[config.mk]
export PLATFORM = ihp-sg13g2
export DESIGN_NAME = raster_engine
export DESIGN_NICKNAME = d
export VERILOG_FILES = /design/src/rtl/raster_engine.sv
export SDC_FILE = /design/constraint.sdc
export NUM_CORES = 1
export LEC_CHECK = 0
export ABC_AREA = 1
export CORE_ASPECT_RATIO = 0.7
export CORE_MARGIN = 24
export CORE_UTILIZATION = 40
export DETAILED_ROUTE_END_ITERATION = 16
export DONT_BUFFER_PORTS = 1
export RECOVER_POWER = 25
export SETUP_SLACK_MARGIN = 0.15
export SLEW_MARGIN = 20
export SYNTH_ARGS = -nofsm -noshare
export SYNTH_HDL_FRONTEND = slang
export SYNTH_SLANG_ARGS = --single-unit
export TNS_END_PERCENT = 1
[constraint.sdc]
create_clock -name clk -period 7.35 [get_ports clk]
set_input_delay 2.205 -clock clk [delete_from_list [all_inputs] [get_ports clk]]
set_output_delay 2.205 -clock clk [all_outputs]
set_load 0.1 [all_outputs]
[src/rtl/raster_engine.sv]
// Pixel rasterizer: frame buffer with pixel/line/rect/clear drawing and a flow-controlled raster scanout.
// Optional RASTER_AUTO_SCAN_EN: every finished drawing command chains straight into a scan.
module raster_engine #(
    parameter int XW = 3,
    parameter int YW = 3,
    parameter int PW = 4
) (
    input  logic          clk,
    input  logic          rst,
    input  logic          cmd_valid,
    output logic          cmd_ready,
    input  logic [2:0]    cmd,
    input  logic [XW-1:0] x1,
    input  logic [YW-1:0] y1,
    input  logic [XW-1:0] x2,
    input  logic [YW-1:0] y2,
    input  logic [XW:0]   width,
    input  logic [YW:0]   height,
    input  logic [PW-1:0] color,
    output logic          pix_valid,
    input  logic          pix_ready,
    output logic [PW-1:0] pix_data,
    output logic [XW-1:0] pix_x,
    output logic [YW-1:0] pix_y,
    output logic          frame_sync,
    output logic          pix_last,
    output logic          busy
);

    localparam int AW   = XW + YW;
    localparam int NPIX = 1 << AW;
    localparam int NX   = 1 << XW;
    localparam int EW   = XW + YW + 2;

    localparam logic [XW-1:0]   XMAX  = '1;
    localparam logic [YW-1:0]   YMAX  = '1;
    localparam logic [XW-1:0]   X_ONE = 1;
    localparam logic [YW-1:0]   Y_ONE = 1;
    localparam logic [XW+1:0]   XE_ONE = 1;
    localparam logic [YW+1:0]   YE_ONE = 1;
    localparam logic signed [EW-1:0] E_ZERO = '0;

    localparam logic [2:0] CMD_PIXEL = 3'd1;
    localparam logic [2:0] CMD_LINE  = 3'd2;
    localparam logic [2:0] CMD_RECT  = 3'd3;
    localparam logic [2:0] CMD_CLEAR = 3'd4;
    localparam logic [2:0] CMD_SCAN  = 3'd5;

    typedef enum logic [2:0] {S_IDLE, S_PIXEL, S_LINE, S_RECT, S_CLEAR, S_SCAN} state_e;

`ifdef RASTER_AUTO_SCAN_EN
    localparam state_e DRAW_DONE = S_SCAN;
`else
    localparam state_e DRAW_DONE = S_IDLE;
`endif

    state_e state_q, state_d;
    logic   scan_start;

    logic [XW-1:0] cx_q, cx_d, ex_q, ex_d, x0_q, x0_d;
    logic [YW-1:0] cy_q, cy_d, ey_q, ey_d;
    logic          sx_q, sx_d, sy_q, sy_d, empty_q, empty_d;
    logic signed [EW-1:0] dx_q, dx_d, dy_q, dy_d, err_q, err_d;
    logic [PW-1:0] color_q, color_d;

    logic          pix_valid_q, pix_valid_d, frame_sync_q, frame_sync_d, pix_last_q, pix_last_d;
    logic [PW-1:0] pix_data_q, pix_data_d;
    logic [XW-1:0] pix_x_q, pix_x_d;
    logic [YW-1:0] pix_y_q, pix_y_d;

    logic [PW-1:0] frame_q [NPIX];
    logic [PW-1:0] frame_d [NPIX];

    logic wr_en, row_wr_en, line_end, rect_end, step_x, step_y;
    logic signed [EW-1:0] e2, adx_s, ady_s;
    logic [XW-1:0] adx, rect_xl, scan_nx;
    logic [YW-1:0] ady, rect_yl, scan_ny;
    logic [XW+1:0] rect_xe;
    logic [YW+1:0] rect_ye;

    assign line_end = (cx_q == ex_q) && (cy_q == ey_q);
    assign rect_end = empty_q || ((cx_q == ex_q) && (cy_q == ey_q));
    assign e2       = err_q <<< 1;
    assign step_x   = (e2 >= dy_q);
    assign step_y   = (e2 <= dx_q);

    assign adx   = (x2 >= x1) ? x2 - x1 : x1 - x2;
    assign ady   = (y2 >= y1) ? y2 - y1 : y1 - y2;
    assign adx_s = $signed({{(EW-XW){1'b0}}, adx});
    assign ady_s = $signed({{(EW-YW){1'b0}}, ady});

    // Last visited column/row of a rectangle, clipped to the frame edge.
    assign rect_xe = {2'b00, x1} + {1'b0, width} - XE_ONE;
    assign rect_ye = {2'b00, y1} + {1'b0, height} - YE_ONE;
    assign rect_xl = (rect_xe > {2'b00, XMAX}) ? XMAX : rect_xe[XW-1:0];
    assign rect_yl = (rect_ye > {2'b00, YMAX}) ? YMAX : rect_ye[YW-1:0];

    assign scan_nx = (pix_x_q == XMAX) ? '0 : pix_x_q + X_ONE;
    assign scan_ny = (pix_x_q == XMAX) ? pix_y_q + Y_ONE : pix_y_q;

    always_ff @(posedge clk or posedge rst) begin
        if (rst) state_q <= S_IDLE;
        else     state_q <= state_d;
    end

    always_comb begin
        state_d = state_q;
        case (state_q)
            S_IDLE: begin
                if (cmd_valid) begin
                    case (cmd)
                        CMD_PIXEL: state_d = S_PIXEL;
                        CMD_LINE:  state_d = S_LINE;
                        CMD_RECT:  state_d = S_RECT;
                        CMD_CLEAR: state_d = S_CLEAR;
                        CMD_SCAN:  state_d = S_SCAN;
                        default:   state_d = S_IDLE;
                    endcase
                end
            end
            S_PIXEL: state_d = DRAW_DONE;
            S_LINE:  if (line_end) state_d = DRAW_DONE;
            S_RECT:  if (rect_end) state_d = DRAW_DONE;
            S_CLEAR: if (cy_q == YMAX) state_d = DRAW_DONE;
            S_SCAN:  if (pix_valid_q && pix_ready && pix_last_q) state_d = S_IDLE;
            default: state_d = S_IDLE;
        endcase
        scan_start = (state_d == S_SCAN) && (state_q != S_SCAN);
    end

    always_comb begin
        cmd_ready = (state_q == S_IDLE);
        busy      = !cmd_ready;
        wr_en     = (state_q == S_PIXEL) || (state_q == S_LINE) ||
                    ((state_q == S_RECT) && !empty_q);
        row_wr_en = (state_q == S_CLEAR);
    end

    // Next buffer image; scanout reads it so a beat loaded on a write edge sees that write.
    always_comb begin
        frame_d = frame_q;
        if (wr_en) frame_d[{cy_q, cx_q}] = color_q;
        if (row_wr_en) begin
            for (int i = 0; i < NX; i++) frame_d[{cy_q, i[XW-1:0]}] = color_q;
        end
    end

    always_comb begin
        cx_d = cx_q;   cy_d = cy_q;   ex_d = ex_q;   ey_d = ey_q;   x0_d = x0_q;
        sx_d = sx_q;   sy_d = sy_q;   dx_d = dx_q;   dy_d = dy_q;   err_d = err_q;
        empty_d = empty_q;   color_d = color_q;
        pix_valid_d = pix_valid_q;   pix_data_d = pix_data_q;
        pix_x_d = pix_x_q;   pix_y_d = pix_y_q;
        frame_sync_d = frame_sync_q;   pix_last_d = pix_last_q;
        case (state_q)
            S_IDLE: begin
                if (cmd_valid) begin
                    color_d = color;
                    cx_d    = x1;
                    cy_d    = (cmd == CMD_CLEAR) ? '0 : y1;
                    x0_d    = x1;
                    ex_d    = (cmd == CMD_RECT) ? rect_xl : x2;
                    ey_d    = (cmd == CMD_RECT) ? rect_yl : y2;
                    sx_d    = (x2 < x1);
                    sy_d    = (y2 < y1);
                    dx_d    = adx_s;
                    dy_d    = -ady_s;
                    err_d   = adx_s - ady_s;
                    empty_d = (width == '0) || (height == '0);
                end
            end
            S_LINE: begin
                if (!line_end) begin
                    err_d = err_q + (step_x ? dy_q : E_ZERO) + (step_y ? dx_q : E_ZERO);
                    if (step_x) cx_d = sx_q ? cx_q - X_ONE : cx_q + X_ONE;
                    if (step_y) cy_d = sy_q ? cy_q - Y_ONE : cy_q + Y_ONE;
                end
            end
            S_RECT: begin
                if (!empty_q) begin
                    if (cx_q == ex_q) begin
                        cx_d = x0_q;
                        cy_d = cy_q + Y_ONE;
                    end else begin
                        cx_d = cx_q + X_ONE;
                    end
                end
            end
            S_CLEAR: cy_d = cy_q + Y_ONE;
            S_SCAN: begin
                if (pix_valid_q && pix_ready) begin
                    if (pix_last_q) begin
                        pix_valid_d  = 1'b0;
                        frame_sync_d = 1'b0;
                        pix_last_d   = 1'b0;
                    end else begin
                        pix_x_d      = scan_nx;
                        pix_y_d      = scan_ny;
                        pix_data_d   = frame_d[{scan_ny, scan_nx}];
                        frame_sync_d = 1'b0;
                        pix_last_d   = (scan_nx == XMAX) && (scan_ny == YMAX);
                    end
                end
            end
            default: ;
        endcase
        if (scan_start) begin
            pix_valid_d  = 1'b1;
            pix_x_d      = '0;
            pix_y_d      = '0;
            pix_data_d   = frame_d[0];
            frame_sync_d = 1'b1;
            pix_last_d   = 1'b0;
        end
    end

    always_ff @(posedge clk or posedge rst) begin
        if (rst) begin
            cx_q <= '0;  cy_q <= '0;  ex_q <= '0;  ey_q <= '0;  x0_q <= '0;
            sx_q <= 1'b0;  sy_q <= 1'b0;  empty_q <= 1'b0;
            dx_q <= '0;  dy_q <= '0;  err_q <= '0;  color_q <= '0;
            pix_valid_q <= 1'b0;  pix_data_q <= '0;  pix_x_q <= '0;  pix_y_q <= '0;
            frame_sync_q <= 1'b0;  pix_last_q <= 1'b0;
        end else begin
            cx_q <= cx_d;  cy_q <= cy_d;  ex_q <= ex_d;  ey_q <= ey_d;  x0_q <= x0_d;
            sx_q <= sx_d;  sy_q <= sy_d;  empty_q <= empty_d;
            dx_q <= dx_d;  dy_q <= dy_d;  err_q <= err_d;  color_q <= color_d;
            pix_valid_q <= pix_valid_d;  pix_data_q <= pix_data_d;
            pix_x_q <= pix_x_d;  pix_y_q <= pix_y_d;
            frame_sync_q <= frame_sync_d;  pix_last_q <= pix_last_d;
        end
    end

    always_ff @(posedge clk or posedge rst) begin
        if (rst) begin
            for (int i = 0; i < NPIX; i++) frame_q[i] <= '0;
        end else begin
            frame_q <= frame_d;
        end
    end

    assign pix_valid  = pix_valid_q;
    assign pix_data   = pix_data_q;
    assign pix_x      = pix_x_q;
    assign pix_y      = pix_y_q;
    assign frame_sync = frame_sync_q;
    assign pix_last   = pix_last_q;

endmodule

Yosys cells after proc, flatten, opt, wreduce, memory -nomap -nowiden
Cells that the tools add are included.
{"block": "classes", "addsub": 18, "n_lt_le_gt_ge": 27, "n_eq_ne": 25, "n_mux": 90, "bitwise": 10, "reduce_logical": 37}
{"op": "$bwmux 256", "n": 9}
{"op": "$mux 256", "n": 2}
{"op": "$demux 4 s6", "n": 9}
{"op": "$mux 3", "n": 35}
{"op": "$ge 7x7->1 const B", "n": 10}
{"op": "$not 6->7", "n": 10}
{"op": "$lt 7x1->1 const B", "n": 9}
{"op": "$mux 4", "n": 15}
{"op": "$pmux 3 s5", "n": 2}
{"op": "$eq 3x3->1 const B", "n": 9}
{"op": "$bmux 4 s6", "n": 1}
{"op": "$mux 8", "n": 3}
{"op": "$pmux 8 s2", "n": 1}
{"op": "$logic_and 1x1->1", "n": 15}
{"op": "$ne 2x2->1 const B", "n": 7}
{"op": "$add 3x1->3 const B", "n": 4}
{"op": "$eq 3x2->1 const B", "n": 4}
{"op": "$pmux 3 s4", "n": 1}
{"op": "$sub 3x3->3", "n": 4}
{"op": "$mux 1", "n": 11}
{"op": "$add 3x4->5", "n": 2}
{"op": "$gt 5x3->1 const B", "n": 2}
{"op": "$sub 5x1->5 const B", "n": 2}
{"op": "$pmux 3 s3", "n": 1}
{"op": "23 further kinds", "n": 39}
{"block": "totals", "ff_bits": 313, "inputBits": 31, "out_inout_bits": 15, "wordCells": 290}

Longest topological paths before layout
Gate-level depths: netlist (run 1).
{"block": "logic_depth", "word_depth": 23, "depth_mapped": 23, "mapped_depth_nobuf": 23}

Least setup slack after synthesis (run 1)
OpenSTA, ideal clock, no wires.
{"block": "synth_path", "kind": "register -> output", "startpoint": "register state_q[0]", "endpoint": "output busy", "arrival_time_ns": 1.661, "required_time_ns": 5.145, "slack_ns": 3.484, "stages_incl_launch_ff": 5, "path_buffers": 0, "cell_sequence": "dfrbpq_1 -> inv_1 -> nand2_1 -> nor2_1 -> inv_1"}
{"block": "synth_between", "elab_chain_cells": 2}
{"item": "start: declaration", "line_no": "57", "text": "state_e state_q, state_d;"}
{"item": "start signal: assignment", "line_no": "103", "text": "else state_q <= state_d;"}
{"item": "$logic_not 3->1", "line_no": "132", "text": "cmd_ready = (state_q == S_IDLE);"}
{"item": "named net cmd_ready", "line_no": "11", "text": "output logic cmd_ready,"}
{"item": "$logic_not 1->1", "line_no": "133", "text": "busy = !cmd_ready;"}
{"item": "end: declaration", "line_no": "27", "text": "output logic busy"}
The timed path passes the listed nets, and every way through them passes these cells.

Final worst setup path (run 1)
Same ends and word-level chain as after synthesis.

==> results of run 1 <==
[through the flow]
stage	utilization	instance area (um2)	total power [mW]
6_report	0.442	30800	6.93
5_1_grt	0.442	30800	7.24
4_1_cts	0.445	31000	6.93
3_5_place_dp	0.412	28700	5.45
3_3_place_gp	0.412	28700	5.41
2_1_floorplan	-	28300	4.86
[cells in the final DEF, fill, tap and decap left out, types with 49 or more instances in the layout]
cell type,count
nand2_1,394
dfrbpq_1,308
o21ai_1,214
buf_1,170
a21oi_1,166
nor2_1,164
nand3_1,128
inv_1,124
a22oi_1,68
buf_16,49
[critical path: cells and delay by family (launching register included)]
family	cells	cell delay, ns
AND/OR/NAND/NOR	2	0.81
buffers and inverters	2	0.78
flip-flops	1	0.19
[final cells by class]
type / count / area (um2)
multi-input combinational: 1318 / 11500
clock inverter: 1 / 10.9
fill: 4163 / 38800
sequential: 308 / 15100
clock buffer: 49 / 2220
timing repair buffer: 170 / 1230
inverter: 130 / 719
[registers in the layout, indices dropped and copies added, names as in the netlist, 3 cells and up]
| signal | cells |
|---|---|
| cy_q | 3 |
| x0_q | 3 |
| cx_q | 3 |
| state_q | 3 |
| pix_x | 3 |
| dy_q | 4 |
| pix_data | 4 |
| pix_y | 3 |
| ey_q | 3 |
| err_q | 7 |
| color_q | 4 |
| ex_q | 3 |
| dx_q | 3 |
| frame_q | 256 |
[layer usage]
| layer | wire (um) | global-route usage |
|---|---|---|
| Metal2 | 29900 | 0.185 |
| Metal3 | 32500 | 0.155 |
| Metal4 | 2080 | 0.000943 |
| Metal5 | 52 | 0 |
[report_power, final]
part / internal, mW / switching (mW) / total [mW]
combinational: 0.553 / 1.36 / 1.91
sequential: 3.28 / 0.259 / 3.54
clock: 0.971 / 0.508 / 1.48
[final timing paths]
path	cells after the start	endpoint	slack (ns)
worst max-delay path	4	busy	3.08
worst min-delay path	2	frame_q[83]$_DFF_PP0_	0.29
worst max register to register	16	pix_data[2]$_DFFE_PP0P_	3.88
worst min register to register	2	frame_q[83]$_DFF_PP0_	0.29
max in group asynchronous	8	frame_q[70]$_DFF_PP0_	3.68
min in group asynchronous	1	frame_q[137]$_DFF_PP0_	2.12
[cells by family after synthesis]
| logic type | Yosys count | synth area share |
|---|---|---|
| xor+xnor | 30 | 0.0154 |
| flops | 308 | 0.533 |
| buf+inv | 225 | 0.0544 |
| simple gates | 811 | 0.235 |
| compound gates | 477 | 0.163 |
==> summary.txt, run 1 <==
Floorplan
  – Num rows: 58
  – Starting density of the core: 0.406
  – Die width: 366 um
  – Die Area: around 100,000 um2
  – TAP cells: 0
  – Core area: between 60,000 and 70,000 um2
  – Chip height: 271 um
  – Num ports: 46

STA
  – F_max: 0.234 GHz
  – Pins Over Slew Limit: 0
  – Final worst setup slack: 3.08 ns
  – Setup-failing EPs final: 0
  – Endpoints failing hold: 0
  – Pins over their fanout limit: 0
  – Clk_skew: 0.00636 ns
  – Rel. slew slack: 0.493
  – Fin crit share: 0.581
  – Worst Tran Pin Value: between 1 and 1.5 ns
  – Setup repair after global routing missed its margin: false
  – Total negative slack: 0 ns
  – WHS: 0.289 ns
  – Min cycle time layout: 4.27 ns

Worst hold path
  – Hold Crit Start: frame_q[83]$_DFF_PP0_
  – Worst hold path type: flop to flop

Worst setup path
  – CP max FO: 4
  – Slowest cell on crit path: nor2_1
  – Setup crit start kind: flop
  – RR Startpoint: state_q[0]$_DFF_PP0_
  – Worst Setup SP: state_q[0]$_DFF_PP0_
  – Worst EP arrival: 2.06 ns
  – Crit path largest cell delay: 0.72 ns
  – Critical path endpoint category: primary output
  – Kind of critical path: flop to primary output
  – Critical Path RT: 5.14 ns
  – Cell Chain, Critical Path: inv_1 -> nand2_1 -> nor2_1 -> inv_1
  – Most used cell, CP: inv_1

Synthesis
  – Synth Net Count: approximately 1.9k
  – Synth top area share: 0.533
  – Top post-synthesis cells by area: dfrbpq_1, nand2_1, o21ai_1
  – Seq/Total Area, Yosys: 0.533
  – Netlist cell types: 30
  – Area leader, netlist: dfrbpq_1
  – Ys Warns: 1
  – Synth cell count leaders: nand2_1, dfrbpq_1, o21ai_1, a21oi_1, nor2_1
  – Post-synthesis cell count: 1,851
  – Mean Syn Cell Area: 15.3 um2
  – Dominant synthesized flop cell: dfrbpq_1
  – Synth Register Bits: 308
  – Most common cell in the netlist: nand2_1
  – Syn Std Cell Area: 28,300 um2

GRT
  – GRT Total Usage: 0.0847
  – Antenna violations before repair: 0
  – Global route overflow: 0
  – Largest net degree at the start of global routing: 9
  – First-pass GRT wire length: 98,400 um
  – Vias in the first global route: ~14k

Clocking
  – Root Driver: buf_16
  – Post-CTS Setup Inserts: 0
  – Clock Pin Slew Worst Setup and Hold Paths: 0.02 ns
  – Clock Sinks: about 310
  – Num CTS Buffers: 48
  – Worst-Skew Late Latency: 0.27 ns
  – # hold bufs at CTS: 0
  – # resized after CTS: 0
  – H-tree levels: 3
  – Clk buf depth: 3
  – CTS tree: built

Detailed routing
  – Drt drc: 0
  – Routed vias: approximately 14k
  – DR WL/cell: 32.6 um
  – Drt first pass iters: 5
  – First DRT Iteration DRCs: 729
  – DR vias/cell: 6.85
  – Total Wirelength: 64,500 um
  – Detail Route Antenna Nets: 0

Power and ir drop
  – Leakage power: 2590 nW
  – PwrDens: 225 nW/um2
  – VDD IR-drop max: 11,700 uV

Placement
  – DP Wirelength: slightly below 50,000 um
  – Place WS: roughly 3.3 ns
  – DP Cell Count: 1,926
  – Port bufs: 0
  – GPL Wtd Cong: 0.459

Run status
  – Status: completed

Final layout
  – Ant. Diodes: 0
  – Final cell count without fillers: 1,976
  – Layout cell share with drive strength beyond 1: 0.0526
  – Nets: 2,007
  – Area delta synth->final: 8.90%

Run
  – Max-Cap Viols: 0
Power figures use the tool's default switching activity.
==> run 2, diff against run 1 <==
- ABC_AREA: 1 -> 0
- clock period: 7.35 -> 4 ns (I/O delays scaled with it)
==> run 2 against run 1 <==
  * Synthesized area is 18% higher
  * Register-to-register slack worse by 2.7 ns
  * Wire length is 31% higher
  * Synthesized cell count is 8.8% higher
  * Global-route usage is 1.0 points higher
  * Sequential power is 86% higher
  * Clock power is 85% higher
  * Largest cell class is now multi-input combinational cells
==> summary.txt, run 2 <==
Power and ir drop
  – Leakage power: 3150 nW (+22%)
  – Sw Ratio: 0.302 (-0.00471)
  – Clk pwr share: 0.202 (-0.012)
  – Tot Pwr: 13.6 mW (+96%)
  – PwrDens: 389 nW/um2 (+73%)
  – P_sw: 4.10 mW (+93%)
  – Sequential share of power: 0.484 (-0.027)
  – VDD IR-drop max: 5550 uV (-52%)
  – Internal power: 9.49 mW (+97%)
  – Comb pwr share: 0.314 (+0.038)

STA
  – Worst Tran Pin Value: 0.778 ns (-0.494 ns)
  – Total negative slack: 0 ns (unchanged)
  – Pins over their fanout limit: 0 (unchanged)
  – Pins Over Slew Limit: 0 (unchanged)
  – Endpoints failing hold: 0 (unchanged)
  – Rel. slew slack: 0.690 (+0.197)
  – Clk_skew: 0.0105 ns (+0.00417 ns)
  – F_max: approximately 0.34 GHz
  – Setup repair after global routing missed its margin: false
  – Min cycle time layout: 2.92 ns
  – Setup-failing EPs final: 0 (unchanged)
  – Fin crit share: 0.730

Clocking
  – # resized after CTS: 0 (unchanged)
  – Root Driver: buf_16
  – Num CTS Buffers: 48 (unchanged)
  – # hold bufs at CTS: 0 (unchanged)
  – Clk buf depth: 3 (unchanged)
  – H-tree levels: 3 (unchanged)
  – Clock Sinks: 308 (unchanged)
  – Clock Pin Slew Worst Setup and Hold Paths: 0.03 ns (about the same)
  – Post-CTS Setup Inserts: 0 (unchanged)
  – CTS tree: built
  – Worst-Skew Late Latency: 0.28 ns (about the same)

Detailed routing
  – Detail Route Antenna Nets: 0 (unchanged)
  – DR WL/cell: 41.3 um (+26%)
  – Drt first pass iters: 7 (+2)
  – Drt drc: 0 (unchanged)
  – DR vias/cell: 7.61 (+11%)
  – Routed vias: 15.6k (+15%)
  – Total Wirelength: 84,500 um (+31%)
  – First DRT Iteration DRCs: 1,282 (+76%)

Synthesis
  – Mux contribution to synthesized area: 0.144 (+0.144)
  – Ys Warns: 1 (unchanged)
  – Post-synthesis cell count: 2,013 (+8.8%)
  – Seq/Total Area, Yosys: 0.453 (-0.0797)
  – Synth cell count leaders: dfrbpq_1, mux2_1, o21ai_1, nand2_1, a21oi_1
  – Dominant synthesized flop cell: dfrbpq_1
  – Compound-cell area share of the yosys netlist: 0.152 (-0.0108)
  – Netlist cell types: 37 (+23%)
  – Syn Std Cell Area: 33,300 um2 (+18%)
  – Mean Syn Cell Area: 16.5 um2 (+8.1%)
  – Post-synthesis xor/xnor area fraction: 0.0166 (+0.00119)
  – Simple-gate share of the synthesized area: 0.158 (-0.0762)
  – Area leader, netlist: dfrbpq_1
  – Top post-synthesis cells by area: dfrbpq_1, mux2_1, o21ai_1
  – Synth top area share: 0.453 (-0.0797)
  – Synth Net Count: 2,044 (+8.6%)
  – Synth Register Bits: 308 (unchanged)
  – Largest family of logic cells by synthesized area: simple AND/OR/NAND/NOR gates
  – Most common cell in the netlist: dfrbpq_1

Floorplan
  – Die width: 393 um (+7.3%)
  – Num ports: 46 (unchanged)
  – Chip height: 289 um (+6.9%)
  – TAP cells: 0 (unchanged)
  – Core area: 82,100 um2 (+18%)
  – Die Area: 114,000 um2 (+15%)
  – Starting density of the core: 0.405 (-0.000801)
  – Num rows: 63 (+8.6%)

GRT
  – GRT Total Usage: 0.0950 (+0.0103)
  – Global route overflow: 0 (unchanged)
  – Largest net degree at the start of global routing: 15 (+6)
  – First-pass GRT wire length: 124,000 um (+26%)
  – Antenna violations before repair: 0 (unchanged)
  – Vias in the first global route: 15.8k (+13%)

Final layout
  – Max reg flops: 256 (unchanged)
  – Nets: 2,080 (+3.6%)
  – Top reg by flops: frame_q
  – Layout cell share with drive strength beyond 1: 0.0415 (-0.0111)
  – Ant. Diodes: 0 (unchanged)
  – Commonest non-fill, non-tap cell in the layout: dfrbpq_1
  – Most frequent cells in the layout: dfrbpq_1, mux2_1, buf_1, o21ai_1
  – Fillers: 4,859 (+17%)
  – Final Util: 0.426 (-0.0163)
  – Largest regs: frame_q: 256 flops, err_q: 7 flops
  – Area delta synth->final: 5.08%

Worst setup path
  – Kind of critical path: flop to primary output
  – R2r worst-path depth: 11 (-5)
  – Critical Path RT: 2.80 ns (-2.34 ns)
  – CP max FO: 6 (+2)
  – Setup crit start kind: flop
  – Critical path endpoint category: primary output
  – Worst EP arrival: 1.72 ns (-0.34 ns)
  – Crit Reg-Reg Endpoint: pix_data[0]$_DFFE_PP0P_
  – RR Startpoint: cx_q[2]$_DFFE_PP0P_
  – Reg-to-reg setup timing slack: 1.21 ns (-2.67 ns)

Worst hold path
  – Worst hold path type: flop to flop
  – Hold endpoint: frame_q[27]$_DFF_PP0_
  – Worst Hold Depth: 2 (unchanged)
  – Hold Crit Start: frame_q[27]$_DFF_PP0_

Placement
  – Port bufs: 0 (unchanged)
  – GPL Wtd Cong: 0.561 (+22%)
  – DP Wirelength: 66,000 um (+34%)

Run status
  – Status: completed

Run
  – Max-Cap Viols: 0 (unchanged)
[run 2: cell types whose count changed after synthesis, sizes merged, moves of 21 or more]
cell / delta
nand3: -99
inv: -54
o21ai: -30
nor3: +55
nand2: -275
nand2b: +37
nor2: -28
a221oi: +28
buf: +138
mux2: +264
a22oi: -21
nor2b: +35
a21o: +34
[run 2: metrics by stage]
step                instances  instance area (um2)  hold slack, ns  worst slack (ns)
global route             2049                35000           0.298             0.955
global placement         1999                32800           0.273              1.25
finish                   2049                35000           0.284              1.08
CTS                      2049                35000           0.285              1.04
detailed placement       1999                32800           0.276              1.24
floorplan                2013                33300           0.260              1.25
[run 2: power groups by stage]
stage	clock network [mW]	logic [mW]	registers, mW
after global placement	0	4.08	6.57
after global routing	2.84	4.59	6.66
after CTS	2.73	4.16	6.57
after detailed placement	0	4.12	6.60
after floorplan	0	3.28	6.38
final	2.74	4.27	6.57
[run 2: worst max path at each step]
stage | start | end | slack, ns | depth (start not counted)
global placement | y1[0] | err_q[4]$_DFFE_PP0P_ | 1.25 | 10
finish | state_q[0]$_DFF_PP0_ | busy | 1.08 | 4
CTS | state_q[0]$_DFF_PP0_ | busy | 1.04 | 4
global route | state_q[0]$_DFF_PP0_ | busy | 0.96 | 4
detailed placement | y1[0] | err_q[4]$_DFFE_PP0P_ | 1.24 | 10
floorplan | rst | color_q[0]$_DFFE_PP0P_ | 1.25 | 1
[run 2: area by class of cell]
class,instances,area [um2],share of cell area
clock inverter,1,10.9,0.000311
inverter,76,415,0.0119
timing repair buffer,219,1590,0.0456
clock buffer,49,2220,0.0636
multi-input combinational,1396,15600,0.447
sequential,308,15100,0.431
[run 2: worst max-delay path, stage by stage (launching register included)]
cell,delay [ns]
dfrbpq_1,0.20
or2_1,0.16
buf_1,0.14
nor2_2,0.42
inv_1,0.52
[run 2: cells by family (layout without fill, tap and decap cells)]
group,Yosys count,in the layout
DFF,308,308
buffers and inverters,309,345
and+or+nand+nor,605,605
xor gates and xnor gates,38,38
AOI/OAI and AO/OA,489,489
muxes,264,264
[run 2: per-layer routing]
metal	vias up	track usage	wire, um
Metal1	7316	-	-
Metal2	7611	0.192	35200
Metal3	612	0.183	44900
Metal4	50	0.00235	3720
Metal5	-	0.00197	744
==> run 3, diff against run 2 <==
- ABC_AREA: 0 -> 1
- clock period: 4 -> 2.4 ns (I/O delays scaled with it)
==> run 3 against run 2 <==
  * Via count down 10%
  * Die area fell by 13%
  * Sequential cell count is the same
  * Clock power increased by 66%
  * Worst hold slack gained 0.0026 ns
  * Sequential share of layout area increased by 3.9 points
  * Sequential power up 64%
==> summary.txt, run 3 (synthesized netlist as in run 1, its figures left out) <==
Run status
  – Status: completed

Power and ir drop
  – Clk pwr share: 0.209 (+0.007)
  – Leakage power: 2540 nW (-19%)
  – Comb pwr share: 0.297 (-0.017)
  – VDD IR-drop max: 10,100 uV (+81%)
  – PwrDens: 679 nW/um2 (+75%)
  – P_sw: 6.71 mW (+64%)
  – Sw Ratio: 0.308 (+0.00647)
  – Internal power: 15.1 mW (+59%)
  – Sequential share of power: 0.495 (+0.011)

Run
  – Max-Cap Viols: 0 (unchanged)

Worst setup path
  – R2r worst-path depth: 12 (+1)
  – Worst EP arrival: 2.28 ns (+0.56 ns)
  – Setup crit start kind: flop
  – CP max FO: 8 (+2)
  – Critical Path RT: 2.55 ns (-0.25 ns)
  – Critical path endpoint category: flop
  – Kind of critical path: flop to flop

STA
  – Endpoints failing hold: 0 (unchanged)
  – Fin crit share: 0.890
  – Setup-failing EPs final: 0 (unchanged)
  – Worst Tran Pin Value: 0.516 ns (-0.263 ns)
  – Pins over their fanout limit: 0 (unchanged)
  – Clk_skew: 0.00625 ns (-0.00429 ns)
  – Pins Over Slew Limit: 0 (unchanged)
  – WHS: 0.287 ns (+0.00265 ns)
  – Min cycle time layout: 2.14 ns
  – F_max: 0.468 GHz
  – Setup repair after global routing missed its margin: true
  – Total negative slack: 0 ns (unchanged)
  – Rel. slew slack: 0.794 (+0.105)

Floorplan
  – Num ports: 46 (unchanged)
  – Starting density of the core: 0.406 (+0.000801)
  – Die width: 366 um (-6.8%)
  – Chip height: 271 um (-6.5%)
  – Num rows: 58 (-7.9%)
  – Core area: 69,700 um2 (-15%)
  – TAP cells: 0 (unchanged)
  – Die Area: 99,000 um2 (-13%)

Detailed routing
  – Detail Route Antenna Nets: 0 (unchanged)
  – Drt drc: 0 (unchanged)
  – Total Wirelength: 66,600 um (-21%)
  – Drt first pass iters: 5 (-2)
  – First DRT Iteration DRCs: 698 (-46%)
  – DR vias/cell: 6.73 (-11%)
  – Routed vias: 14.0k (-10%)
  – DR WL/cell: 32.1 um (-22%)

GRT
  – Global route overflow: 0 (unchanged)
  – Largest net degree at the start of global routing: 9 (-6)
  – GRT Total Usage: 0.0868 (-0.00817)
  – Vias in the first global route: 14.4k (-8.7%)
  – First-pass GRT wire length: 100,000 um (-19%)
  – Antenna violations before repair: 0 (unchanged)

Clocking
  – Num CTS Buffers: 48 (unchanged)
  – # hold bufs at CTS: 0 (unchanged)
  – Clock Sinks: 308 (unchanged)
  – Worst-Skew Late Latency: 0.27 ns (about the same)
  – H-tree levels: 3 (unchanged)
  – Clock Pin Slew Worst Setup and Hold Paths: 0.02 ns (about the same)
  – CTS tree: built
  – Root Driver: buf_16
  – Clk buf depth: 3 (unchanged)

Final layout
  – Top reg by flops: frame_q
  – Commonest non-fill, non-tap cell in the layout: nand2_1
  – Max reg flops: 256 (unchanged)
  – Final cell count without fillers: 2,076 (+1.3%)
  – Nets: 2,107 (+1.3%)
  – Largest regs: frame_q: 256 flops, err_q: 7 flops
  – Area delta synth->final: 13.2%
  – Ant. Diodes: 0 (unchanged)
  – Layout cell share with drive strength beyond 1: 0.105 (+0.0630)
  – Design area: 32,000 um2 (-8.4%)
  – Most frequent cells in the layout: nand2_1, dfrbpq_1, buf_1, o21ai_1, a21oi_1

Worst hold path
  – Worst hold path type: flop to flop
  – Worst Hold Depth: 2 (unchanged)

Placement
  – GPL Wtd Cong: 0.507 (-9.6%)
  – DP Wirelength: 50,700 um (-23%)
  – DP Cell Count: 1,990 (-0.45%)
  – Port bufs: 0 (unchanged)
  – Post-DP Area: 29,400 um2 (-10%)
run 3: critical path: stages, from the launching register on:
cell,delay [ns]
dfrbpq_1,0.23
buf_1,0.39
nor2_1,0.13
buf_8,0.13
buf_1,0.16
buf_1,0.13
nand2_1,0.06
nand4_1,0.19
nand3_1,0.10
a21oi_1,0.08
o21ai_1,0.21
and2_1,0.14
a22oi_1,0.05
run 3: worst paths after layout:
kind                                  startpoint                 endpoint  slack (ns)
min in group asynchronous                    rst   frame_q[129]$_DFF_PP0_        0.78
max reg2reg                 pix_x[0]$_DFFE_PP0P_  pix_data[1]$_DFFE_PP0P_        0.26
max                         pix_x[0]$_DFFE_PP0P_  pix_data[1]$_DFFE_PP0P_        0.26
max in group asynchronous                    rst   frame_q[148]$_DFF_PP0_        0.81
min reg2reg                frame_q[28]$_DFF_PP0_    frame_q[28]$_DFF_PP0_        0.29
min                        frame_q[28]$_DFF_PP0_    frame_q[28]$_DFF_PP0_        0.29
run 3: area by class of cell:
class	count	area, um2
repair buffers	270	2240
clock inverters	1	10.9
fillers	4088	37600
flip-flops and latches	308	15100
multi-input cells	1318	11700
inverters	130	738
clock buffers	49	2220
run 3: layer usage:
| layer | routed length (um) | vias to the layer above | track usage |
|---|---|---|---|
| Metal4 | 1820 | 0 | 0.00137 |
| Metal5 | 0 | - | 0 |
| Metal3 | 33800 | 281 | 0.161 |
| Metal2 | 31000 | 6750 | 0.187 |
| Metal1 | - | 6949 | - |
run 3: power by group through the flow:
stage | Clock, mW | Sequential (mW) | Combinational (mW)
after floorplan | 0 | 10.6 | 4.17
after CTS | 4.55 | 10.8 | 6.21
final | 4.55 | 10.8 | 6.46
after global placement | 0 | 10.8 | 6.07
after global routing | 4.74 | 10.9 | 7.14
after detailed placement | 0 | 10.8 | 6.14
run 3: repair_timing:
| action | CTS | global route |
|---|---|---|
| setup endpoints to repair | 4 | 9 |
| gates resized for setup | 5 | 29 |
| pin swaps | 3 | 15 |
| setup buffers | 3 | 33 |
run 3: through the flow:
step                total power, mW   util  setup WS, ns
finish                         21.8  0.460         0.265
global placement               16.8  0.422        0.0448
CTS                            21.5  0.455         0.153
floorplan                      14.8      -         0.155
global route                   22.8  0.460        0.0901
detailed placement             17.0  0.422        0.0186
